[src/rtl/sc_level_sequencer.sv]
// RoadFighter game-level sequencer: owns level and lives, pulses clear/load to the
// level datapath, gates scrolling and handles crash, respawn, game-over and win.
module sc_level_sequencer #(
    parameter int unsigned NUM_LEVELS     = 3,
    parameter int unsigned ROWS_PER_LEVEL = 64,
    parameter int unsigned LIVES          = 3,
    parameter int unsigned DEAD_CYCLES    = 16
) (
    input  logic       SC_LEVEL_SEQUENCER_CLOCK_50,
    input  logic       SC_LEVEL_SEQUENCER_RESET_InHigh,
    input  logic       SC_LEVEL_SEQUENCER_startButton_InLow,
    input  logic       SC_LEVEL_SEQUENCER_crash_InLow,
    input  logic       SC_LEVEL_SEQUENCER_rowTick_InHigh,
    output logic       SC_LEVEL_SEQUENCER_clear_OutLow,
    output logic       SC_LEVEL_SEQUENCER_load_OutLow,
    output logic       SC_LEVEL_SEQUENCER_run_OutHigh,
    output logic [1:0] SC_LEVEL_SEQUENCER_level_Out,
    output logic [1:0] SC_LEVEL_SEQUENCER_lives_Out,
    output logic       SC_LEVEL_SEQUENCER_gameOver_OutHigh,
    output logic       SC_LEVEL_SEQUENCER_win_OutHigh
);

    localparam int unsigned RowW  = (ROWS_PER_LEVEL > 1) ? $clog2(ROWS_PER_LEVEL) : 1;
    localparam int unsigned DeadW = (DEAD_CYCLES > 1) ? $clog2(DEAD_CYCLES) : 1;

    localparam logic [RowW-1:0]  RowLast   = RowW'(ROWS_PER_LEVEL - 1);
    localparam logic [DeadW-1:0] DeadLast  = DeadW'(DEAD_CYCLES - 1);
    localparam logic [1:0]       LevelLast = 2'(NUM_LEVELS);
    localparam logic [1:0]       LivesInit = 2'(LIVES);

    typedef enum logic [3:0] {
        StIdle     = 4'd0,
        StWaitRel  = 4'd1,
        StClear    = 4'd2,
        StLoad     = 4'd3,
        StPlay     = 4'd4,
        StLvlUp    = 4'd5,
        StDead     = 4'd6,
        StGameOver = 4'd7,
        StWin      = 4'd8,
        StWaitRel2 = 4'd9,
        StRestart  = 4'd10
    } seqState;

    seqState          stateQ, stateD;
    logic [1:0]       levelQ, levelD;
    logic [1:0]       livesQ, livesD;
    logic [RowW-1:0]  rowCntQ, rowCntD;
    logic [DeadW-1:0] deadCntQ, deadCntD;

    logic startPressed;
    logic crashActive;

    assign startPressed = ~SC_LEVEL_SEQUENCER_startButton_InLow;
    assign crashActive  = ~SC_LEVEL_SEQUENCER_crash_InLow;

    always_ff @(posedge SC_LEVEL_SEQUENCER_CLOCK_50 or posedge SC_LEVEL_SEQUENCER_RESET_InHigh) begin
        if (SC_LEVEL_SEQUENCER_RESET_InHigh) begin
            stateQ   <= StIdle;
            levelQ   <= 2'd1;
            livesQ   <= LivesInit;
            rowCntQ  <= '0;
            deadCntQ <= '0;
        end else begin
            stateQ   <= stateD;
            levelQ   <= levelD;
            livesQ   <= livesD;
            rowCntQ  <= rowCntD;
            deadCntQ <= deadCntD;
        end
    end

    always_comb begin
        stateD   = stateQ;
        levelD   = levelQ;
        livesD   = livesQ;
        rowCntD  = rowCntQ;
        deadCntD = deadCntQ;

        case (stateQ)
            StIdle: begin
                if (startPressed) stateD = StWaitRel;
            end
            // Act on release so a held button starts exactly one game.
            StWaitRel: begin
                if (!startPressed) stateD = StClear;
            end
            StClear: begin
                stateD = StLoad;
            end
            StLoad: begin
                rowCntD = '0;
                stateD  = StPlay;
            end
            StPlay: begin
                // Crash wins over a same-cycle row tick; that tick is dropped.
                if (crashActive) begin
                    stateD   = StDead;
                    deadCntD = '0;
                    if (livesQ != 2'd0) livesD = livesQ - 2'd1;
                end else if (SC_LEVEL_SEQUENCER_rowTick_InHigh) begin
                    if (rowCntQ == RowLast) begin
                        stateD = StLvlUp;
                    end else begin
                        rowCntD = rowCntQ + RowW'(1);
                    end
                end
            end
            StLvlUp: begin
                if (levelQ == LevelLast) begin
                    stateD = StWin;
                end else begin
                    levelD = levelQ + 2'd1;
                    stateD = StClear;
                end
            end
            // Respawn reloads the same level without a clear pulse.
            StDead: begin
                if (deadCntQ == DeadLast) begin
                    stateD = (livesQ == 2'd0) ? StGameOver : StLoad;
                end else begin
                    deadCntD = deadCntQ + DeadW'(1);
                end
            end
            StGameOver, StWin: begin
                if (startPressed) stateD = StWaitRel2;
            end
            StWaitRel2: begin
                if (!startPressed) stateD = StRestart;
            end
            StRestart: begin
                levelD = 2'd1;
                livesD = LivesInit;
                stateD = StClear;
            end
            default: begin
                stateD = StIdle;
            end
        endcase
    end

    assign SC_LEVEL_SEQUENCER_clear_OutLow      = (stateQ != StClear);
    assign SC_LEVEL_SEQUENCER_load_OutLow       = (stateQ != StLoad);
    assign SC_LEVEL_SEQUENCER_run_OutHigh       = (stateQ == StPlay);
    assign SC_LEVEL_SEQUENCER_gameOver_OutHigh  = (stateQ == StGameOver);
    assign SC_LEVEL_SEQUENCER_win_OutHigh       = (stateQ == StWin);
    assign SC_LEVEL_SEQUENCER_level_Out         = levelQ;
    assign SC_LEVEL_SEQUENCER_lives_Out         = livesQ;

endmodule
[config.mk]
export PLATFORM = asap7
export DESIGN_NAME = sc_level_sequencer
export DESIGN_NICKNAME = d
export VERILOG_FILES = /design/src/rtl/sc_level_sequencer.sv
export SDC_FILE = /design/constraint.sdc
export NUM_CORES = 1
export LEC_CHECK = 0
export BUFFER_PORTS_ARGS = -buffer_cell BUFx2_ASAP7_75t_R
export CAP_MARGIN = 30
export CORE_MARGIN = 1
export CORE_UTILIZATION = 47
export CORNER = TC
export CTS_CLUSTER_DIAMETER = 8
export DETAILED_ROUTE_END_ITERATION = 8
export PLACE_DENSITY = 0.71
export REMOVE_ABC_BUFFERS = 1
export SYNTH_ARGS = -nofsm -noshare
export SYNTH_HDL_FRONTEND = slang
export SYNTH_SLANG_ARGS = --single-unit
export TNS_END_PERCENT = 20
[constraint.sdc]
# times in ps, capacitances in fF
create_clock -name SC_LEVEL_SEQUENCER_CLOCK_50 -period 910 [get_ports SC_LEVEL_SEQUENCER_CLOCK_50]
set_clock_uncertainty 15 [all_clocks]
set_input_delay 91 -clock SC_LEVEL_SEQUENCER_CLOCK_50 [delete_from_list [all_inputs] [get_ports SC_LEVEL_SEQUENCER_CLOCK_50]]
set_output_delay 91 -clock SC_LEVEL_SEQUENCER_CLOCK_50 [all_outputs]
set_load 2 [all_outputs]
### After elaboration in Yosys (flattened, before gate mapping)

Cells that the tools add are included.

| word-level totals | value |
|---|---|
| input bits | 5 |
| memory bits (writable) | 0 |
| latch bits | 0 |
| register bits | 18 |
| bits in read-only memories | 0 |
| memories kept | 0 |
| output and inout port bits | 9 |

| operators by class | value |
|---|---|
| shift operators | 0 |
| divide/modulo/power cells | 0 |
| add/subtract/negate cells | 4 |
| equal/unequal tests | 29 |
| bitwise gates (word level) | 0 |
| mux-type cells | 23 |
| magnitude comparators | 0 |
| multiply operators | 0 |
| reductions and logical operators | 13 |

Operator list:

| operator | count |
|---|---|
| two-way mux 4 bit | 11 |
| one-hot mux 4 bit (10 select lines) | 1 |
| != test 2 bit (second input constant) | 11 |
| two-way mux 6 bit | 3 |
| == test 4 x 3 -> 1 bit (second input constant) | 4 |
| == test 4 bit (second input constant) | 4 |
| one-hot mux 6 bit (2 select lines) | 1 |
| nonzero test 2 bit | 5 |
| == test 4 x 2 -> 1 bit (second input constant) | 2 |
| != test 4 x 2 -> 1 bit (second input constant) | 2 |
| one-hot mux 2 bit (2 select lines) | 2 |
| one-hot mux 4 bit (2 select lines) | 1 |
| AND reduction 7 bit | 1 |
| adder 6 x 1 -> 6 bit (second input constant) | 1 |
| == test 6 bit (second input constant) | 1 |
| two-way mux 2 bit | 3 |
| AND reduction 3 bit | 2 |
| adder 4 x 1 -> 4 bit (second input constant) | 1 |
| == test 4 x 1 -> 1 bit (second input constant) | 1 |
| zero test 4 bit | 1 |
| AND reduction 4 bit | 1 |
| two-way mux 3 bit | 1 |
| != test 3 x 2 -> 1 bit (second input constant) | 1 |
| != test 3 bit (second input constant) | 1 |
| 7 further kinds | 7 |

### Depth between registers and ports, before layout

Gate-level depths: netlist of the first run.

| logic depth | value |
|---|---|
| depth after elaboration | 5 |
| mapped depth | 7 |
| depth with buffers taken out | 5 |

### Least setup slack after synthesis of the first run

OpenSTA, ideal clock, no wires.

| timing | value |
|---|---|
| path type | register to register |
| start point | reg rowCntQ[0] |
| end point | reg stateQ[2] |
| data required time | 887.3 ps |
| arrival time | 281.3 ps |
| stages on the path, launching flop included | 8 |
| setup slack | 606.1 ps |
| buffers on the path | 2 |
| library setup time | 7.7 ps |
| cell sequence | DFFASRHQNx1 -> BUFx6f -> OR5x1 -> OR3x1 -> AO221x1 -> BUFx6f -> OR4x1 -> AND2x4 |

| on the way | value |
|---|---|
| cells in the longest elaborated chain, start to end | 3 |

RTL lines:

| what | line | RTL |
|---|---|---|
| from (decl) | 48 | `logic [RowW-1:0] rowCntQ, rowCntD;` |
| from (signal assigned) | 68 | `rowCntQ <= rowCntD;` |
| == test 6 bit | 102 | `if (rowCntQ == RowLast) begin` |
| != test 3 x 2 -> 1 bit (no source line) | - |  |
| AND reduction 7 bit (no source line) | - |  |
| to (signal assigned) | 59 | `stateQ <= StIdle;` |
| to (signal assigned) | 65 | `stateQ <= stateD;` |
| to (decl) | 45 | `seqState stateQ, stateD;` |

Every way passes these cells.
A chain may end at the register's enable or synchronous reset.

### Worst setup path after layout of the first run

| timing | value |
|---|---|
| start point | reg stateQ[2] |
| end point | out SC_LEVEL_SEQUENCER_run_OutHigh |

| on the way | value |
|---|---|
| cells in the longest elaborated chain, start to end | 1 |

RTL lines:

| what | line | RTL |
|---|---|---|
| == test 4 x 3 -> 1 bit | 144 | `assign SC_LEVEL_SEQUENCER_run_OutHigh = (stateQ == StPlay);` |
| to (decl) | 16 | `output logic SC_LEVEL_SEQUENCER_run_OutHigh,` |

Every way passes these cells.

==> impl_summary.txt, run 1 <==
----------------------------------------------------
[Finish]
  Share of cells above drive strength 1 ... 0.213
  Layout Nets ... 176
  Number of antenna diodes ... 0
  Synth-to-Final Area Change ... 12.6%
  Cell area after layout ... 20.4 µm²

[Clock tree]
  Clk sink count ... 18
  Maximum clock insertion buffer count ... 2
  Post-CTS Repair Setup Buffers ... 0
  Hold-fix buffer count after cts ... 0
  Clock Pin Slew Worst Setup and Hold Paths ... 33 ps
  CTS resizes ... 0
  Latest clock arrival within the worst-skew pair ... 46 ps
  TritonCTS clock tree ... built
  H-tree levels ... 1
  Root buffer cell ... BUFx2
  Total clock buffers created by CTS ... 3

[Drt]
  Iteration count of the initial detailed-routing pass ... 2
  Via/cell ratio ... 6.38
  DR vias ... 1359
  Post-route ant nets ... 0
  Residual DRC count ... 0
  Average detailed-routed wire length per instance ... 1.50 µm
  WL final ... 320 µm
  Detailed Route Iter0 Violations ... 47

[Synth]
  Yosys reg bits ... 18
  Synth Flop Type ... DFFASRHQNx1
  Area contributors post-synth ... DFFASRHQNx1 (38%), NAND2x1 (7.7%), AO21x1 (5.8%)
  Largest area contributor in the synthesized netlist ... DFFASRHQNx1
  Synthesized instance count ... 145
  Number of warnings issued by yosys ... 1
  Fraction of registers with async set or reset after synthesis ... 1.00
  Post-synth top area share ... 0.377
  Most frequent cell after synthesis ... INVx1
  Area of the mapped netlist ... 18.1 µm²
  Count of cell types in the netlist ... 26
  Top cells by count, synth ... INVx1 (22), DFFASRHQNx1 (18), NAND2x1 (16), AO21x1 (12), AND3x1 (10)
  Mean Syn Cell Area ... 0.125 µm²
  Portion of the post-synthesis area used by sequential elements ... 0.377

[Hold path]
  Class of the worst hold path ... register to register
  Hold endpoint ... SC_LEVEL_SEQUENCER_level_Out[1]
  Instance count along the most critical hold path ... 1
  Hold Path Origin ... SC_LEVEL_SEQUENCER_level_Out[1]

[Floorplan]
  Die outline width ... 8.20 µm
  Initial Utilization ... 0.495
  Area of the core ... 36.6 µm²
  Overall die area ... 67.3 µm²
  Core Rows ... 22
  Number of top-level design ports ... 14
  Die height ... 8.20 µm

[Critical path]
  Sort of element at the end of the critical path ... primary output
  Worst Path Class, Setup ... register to primary output
  Setup slack of the worst register-to-register path ... 562 ps
  Max FO, Critical Path ... 13
  End of the worst register-to-register path ... stateQ[2]
  Startpoint of the most critical register-to-register path ... stateQ[2]
  Arrival time of data at the critical path endpoint ... 302 ps
  Critical path startpoint category ... register
  Cell count of the worst reg-to-reg path ... 5
  Data required, critical path ... 804 ps

[Placed design]
  Quantity of I/O buffers inserted on ports ... 13
  Worst slack after detailed placement ... 561 ps
  Placed inst area ... 20.2 µm²
  Final weighted congestion in routability-driven placement ... 0.495
  HPWL after detailed placement ... 235 µm

[GRT]
  Via count of the first global-routing pass ... 1214
  Global routing usage summed across all routing layers ... 0.0591
  Pin count of the biggest net entering global routing ... 19
  Global route overflow ... 0
  Global-route wire length before repair ... 522 µm

[STA]
  Count of final hold-check violations ... 0
  Headroom to the max-slew limit ... 0.481
  Final sum of negative setup slack ... 0 ps
  Final worst-path cycle share ... 0.448
  RSZ-0062 raised after global routing ... no
  Count of pins over their slew limit ... 0
  Final Setup Violations ... 0
  Top achievable clock speed ... 2450 MHz
  Minimum clock period ... 408 ps
  Worst-Margin Slew ... 166 ps
  Setup ws final ... 502 ps

[Outcome]
  Result of the run ... complete, no violations

[Run]
  Maximum capacitance violations ... 0

[Power and ir drop]
  Maximum VDD drop ... 1.54 mV
  Pwr Density ... 6040 mW/mm²
  Leakage Power ... 13.6 nW

----------------------------------------------------
-- cells in the final DEF (no fill, tap or decap), drive strengths merged, types with 2 or more instances in the layout --
cell       netlist  routed
AND3            10      10
NOR2             4       4
OR3             10      10
DFFASRHQN       18      18
OR4              8       8
OA211            3       3
BUF              9      16
OA21             5       5
OR2              2       2
OR5              2       2
AND4             4       4
AO32             2       2
NAND2           16      16
AO21            12      12
TIEHI            1      18
INV             22      22
OAI21            6       6
AND2             7       7
-- worst max-delay path: stages, from the launching register on --
cell         delay [ps]
DFFASRHQNx1         102
INVx1                46
AND3x1               69
BUFx2                38
-- routing by layer --
metal / up-vias / global-route usage / routed length, µm
M7: - / 0 / 0
M4: 11 / 0.0184 / 31
M2: 746 / 0.138 / 119
M1: 529 / - / -
M3: 73 / 0.116 / 161
M6: 0 / 0 / 0
M5: 0 / 0.0174 / 8
-- report_power, final --
part	leakage [nW]	internal, W	switching [W]
logic	10.4	0.0000335	0.0000318
registers	3.01	0.0000307	0.0000164
clock network	0.205	0.00000345	0.00000727
total	13.6	0.0000676	0.0000555
-- logic make-up (layout without fill, tap and decap cells) --
group | after synthesis | count (layout) | synth area share
flip-flops | 18 | 18 | 0.377
other | 1 | 18 | 0.00242
buffers and inverters | 31 | 38 | 0.103
AO/OA/AOI/OAI | 32 | 32 | 0.196
AND/OR/NAND/NOR | 63 | 63 | 0.322
-- final cells by class --
type	instances	area, µm²
Multi-Input combinational cell	95	9.36
Tap cell	44	1.28
Fill cell	202	16.2
Tie cell	18	0.787
Inverter	22	0.962
Clock buffer	3	0.219
Timing Repair Buffer	13	0.948
Sequential cell	18	6.82
-- how the worst max path moves through the flow --
stage          cells after the start  startpoint                        endpoint  slack [ps]
2_1_floorplan                      5   stateQ[2]                       stateQ[2]         589
3_3_place_gp                       3   stateQ[2]  SC_LEVEL_SEQUENCER_run_OutHigh         564
3_5_place_dp                       3   stateQ[2]  SC_LEVEL_SEQUENCER_run_OutHigh         561
4_1_cts                            3   stateQ[2]  SC_LEVEL_SEQUENCER_run_OutHigh         506
5_1_grt                            3   stateQ[2]  SC_LEVEL_SEQUENCER_run_OutHigh         493
6_report                           3   stateQ[2]  SC_LEVEL_SEQUENCER_run_OutHigh         502
-- per-stage QoR --
stage	instances	total power [W]	util	hold slack (ps)
6_report	213	0.000123	0.557	46.9
5_1_grt	213	0.000128	0.557	49.7
4_1_cts	213	0.000123	0.557	47.8
3_5_place_dp	210	0.000112	0.551	49.5
3_3_place_gp	210	0.000111	0.551	48.6
2_1_floorplan	153	0.000101	-	45.4
-- flip-flops by register name, indices dropped and copies added, names as in the netlist --
signal	flops
rowCntQ	6
deadCntQ	4
stateQ	4
SC_LEVEL_SEQUENCER_level_Out	2
SC_LEVEL_SEQUENCER_lives_Out	2
Note: power is estimated with default switching activity, not from simulation.
==> run 2: changes to the inputs <==
ABC_AREA = 1   (was unset)
PLACE_DENSITY = 0.73   (was 0.71)
clock period = 350 ps   (was 910 ps; I/O delays follow)
==> run 2 against run 1 <==
- area after synthesis up 16%
- synthesized cell count grew 12%
- largest power group unchanged
- clock-buffer cell count increased by 1
- sequential share of layout area is 5.1 points lower
- die area increased by 12%
- via count increased by 2.6%
- worst setup slack got worse by 480 ps
- largest cell class unchanged
- design area grew 18%
==> impl_summary.txt, run 2 <==
----------------------------------------------------
[Critical path]
  Sort of element at the end of the critical path ... primary output
  Max FO, Critical Path ... 7
  List of cells traversed by the critical path ... INVx4 > NOR2x2 > NAND2x2 > INVx2 > BUFx2
  Arrival time of data at the critical path endpoint ... 273 ps
  Critical-path cell with the highest stage delay ... DFFASRHQNx1
  Slowest Stage Delay on Critical Path ... 89 ps
  Data required, critical path ... 300 ps
  Worst Path Class, Setup ... register to primary output
  Critical path startpoint category ... register

[Drt]
  Residual DRC count ... 0
  Via/cell ratio ... 5.76
  Detailed Route Iter0 Violations ... 11
  Iteration count of the initial detailed-routing pass ... 2
  Post-route ant nets ... 0
  DR vias ... 1394
  M2 routed wirelength after detailed routing ... 137 µm
  WL final ... 344 µm
  M3 layer wire length in the routed design ... 177 µm
  Average detailed-routed wire length per instance ... 1.42 µm
  DR WL M4 ... 21 µm

[Synth]
  Synthesized instance count ... 162
  Mean Syn Cell Area ... 0.130 µm²
  Largest area contributor in the synthesized netlist ... DFFASRHQNx1
  Portion of the post-synthesis area used by sequential elements ... 0.325
  Area contributors post-synth ... DFFASRHQNx1 (33%), NOR2x1 (8.8%), NAND2x1 (7.9%)
  Post-synth top area share ... 0.325
  Yosys reg bits ... 18
  Most frequent cell after synthesis ... NOR2x1
  Number of warnings issued by yosys ... 1
  Top cells by count, synth ... NOR2x1 (21), INVx1 (20), NAND2x1 (19), DFFASRHQNx1 (18), OAI21x1 (13)
  Synth Flop Type ... DFFASRHQNx1
  Count of cell types in the netlist ... 23
  Fraction of registers with async set or reset after synthesis ... 1.00
  Area of the mapped netlist ... 21.0 µm²

[Finish]
  Post-route core utilization ... 0.558
  Share of cells above drive strength 1 ... 0.247
  Layout Nets ... 200
  Total of fill cells in the finished design ... 244
  Largest registers ranked by flip-flop count ... rowCntQ (6), deadCntQ (4), stateQ (4)
  Synth-to-Final Area Change ... 14.5%
  Most common cell after layout, fill and taps aside ... NOR2x1
  Sequential Area ... 6.82 µm²
  Number of flip-flops in the largest register ... 6
  Area occupied by multi-input gates ... 12.3 µm²
  Register bank with the most flops ... rowCntQ
  Top library cells by usage in the layout, fill and taps aside ... NOR2x1 (21), INVx1 (20), NAND2x1 (19)
  Number of antenna diodes ... 0

[Clock tree]
  TritonCTS clock tree ... built
  Root buffer cell ... BUFx2
  Latest clock arrival within the worst-skew pair ... 45 ps
  Post-CTS Repair Setup Buffers ... 0
  Clock Pin Slew Worst Setup and Hold Paths ... 33 ps
  Hold-fix buffer count after cts ... 0
  Maximum clock insertion buffer count ... 2
  CTS resizes ... 0
  Clk sink count ... 18
  H-tree levels ... 1
  Total clock buffers created by CTS ... 3

[Placed design]
  Final weighted congestion in routability-driven placement ... 0.485
  Quantity of I/O buffers inserted on ports ... 13
  Worst slack after detailed placement ... 42.2 ps
  HPWL after detailed placement ... 285 µm

[GRT]
  Pin count of the biggest net entering global routing ... 19
  Via count of the first global-routing pass ... 1334
  Global route overflow ... 0
  Global routing usage summed across all routing layers ... 0.0605
  Global-route wire length before repair ... 599 µm

[Floorplan]
  Initial Utilization ... 0.487
  Die height ... 8.68 µm
  Number of top-level design ports ... 14
  Area of the core ... 43.0 µm²
  Overall die area ... 75.4 µm²
  Die outline width ... 8.68 µm
  Core Rows ... 24

[Power and ir drop]
  Proportion of power drawn by the clock network ... 0.093
  Maximum VDD drop ... 3.27 mV
  Portion of total power attributed to combinational logic ... 0.601
  Pwr Density ... 16800 mW/mm²
  Leakage Power ... 16.1 nW
  Sequential power share ... 0.306
  Cell-internal power ... 0.000205 W
  Net switching power ... 0.000199 W
  Fraction of power spent switching nets ... 0.493

[STA]
  Final Setup Violations ... 0
  Count of final hold-check violations ... 0
  Headroom to the max-slew limit ... 0.482
  Final sum of negative setup slack ... 0 ps
  RSZ-0062 raised after global routing ... no
  Final worst-path cycle share ... 0.924
  Top achievable clock speed ... 3090 MHz
  Setup ws final ... 26.6 ps
  Minimum clock period ... 323 ps
  Count of pins over their slew limit ... 0
  Fin Hold WS ... 9.26 ps
  Worst-Margin Slew ... 166 ps

[Hold path]
  Class of the worst hold path ... input port to async pin

[Outcome]
  Result of the run ... complete, no violations

[Run]
  Maximum capacitance violations ... 0

----------------------------------------------------
-- run 2: changes by cell type after synthesis, sizes merged, moves of 3 or more --
cell   change
AND2       -3
AND4       -4
AO21       -6
AOI21      +9
BUF        -6
INV        +4
NAND2     +12
NAND3     +10
NOR2      +20
OA211      -3
OAI21      +7
OR3        -8
OR4        -8
-- run 2: cell families (layout without fill, tap and decap cells) --
| family | Yosys count | count (layout) | synth area share |
|---|---|---|---|
| DFF | 18 | 18 | 0.325 |
| other | 1 | 18 | 0.00208 |
| AOI/OAI and AO/OA | 34 | 34 | 0.178 |
| buffers and inverters | 29 | 44 | 0.0848 |
| xor gates and xnor gates | 2 | 2 | 0.0153 |
| and+or+nand+nor | 78 | 78 | 0.395 |
-- run 2: layer usage --
layer,share of wire,GRT usage,up-vias
M3,0.51,0.120,55
M1,-,-,557
M4,0.061,0.0119,13
M2,0.40,0.146,769
M6,0,0,0
M7,0,0,-
M5,0.026,0.0147,0
-- run 2: power groups by stage --
stage / Sequential [W] / Combinational [W] / Clock [W]
after floorplan: 0.000123 / 0.000208 / 0
after global placement: 0.000125 / 0.000240 / 0
after detailed placement: 0.000126 / 0.000242 / 0
after CTS: 0.000123 / 0.000244 / 0.0000384
after global routing: 0.000126 / 0.000255 / 0.0000407
final: 0.000124 / 0.000242 / 0.0000376
-- run 2: layout make-up --
class                      count  area share
multi-input combinational    114       0.513
sequential                    18       0.284
timing repair buffer          14      0.0431
tie                           18      0.0328
clock buffer                   4      0.0164
inverter                      26      0.0522
tap                           48      0.0583
-- run 2: final timing paths --
check | from | to | slack (ps) | depth (start not counted)
worst max-delay path | stateQ[3] | SC_LEVEL_SEQUENCER_run_OutHigh | 27 | 5
max in group asynchronous | SC_LEVEL_SEQUENCER_RESET_InHigh | SC_LEVEL_SEQUENCER_level_Out[0] | 240 | 2
min in group SC_LEVEL_SEQUENCER_CLOCK_50 | SC_LEVEL_SEQUENCER_crash_InLow | deadCntQ[1] | 20 | 4
worst min register to register | deadCntQ[1] | deadCntQ[1] | 43 | 1
worst min-delay path | SC_LEVEL_SEQUENCER_RESET_InHigh | deadCntQ[1] | 9 | 2
worst max register to register | stateQ[3] | rowCntQ[4] | 39 | 7
-- run 2: critical path, delay by kind of cell (launching register included) --
family,cells,cell delay [ps]
buffers and inverters,3,72
DFF,1,89
and+or+nand+nor,2,63
-- run 2: metrics by stage --
step	total power [W]	instances	instance area [µm²]
2_1_floorplan	0.000332	176	21.2
3_3_place_gp	0.000365	238	23.6
3_5_place_dp	0.000368	238	23.6
4_1_cts	0.000406	242	24.0
5_1_grt	0.000421	242	24.0
6_report	0.000404	242	24.0
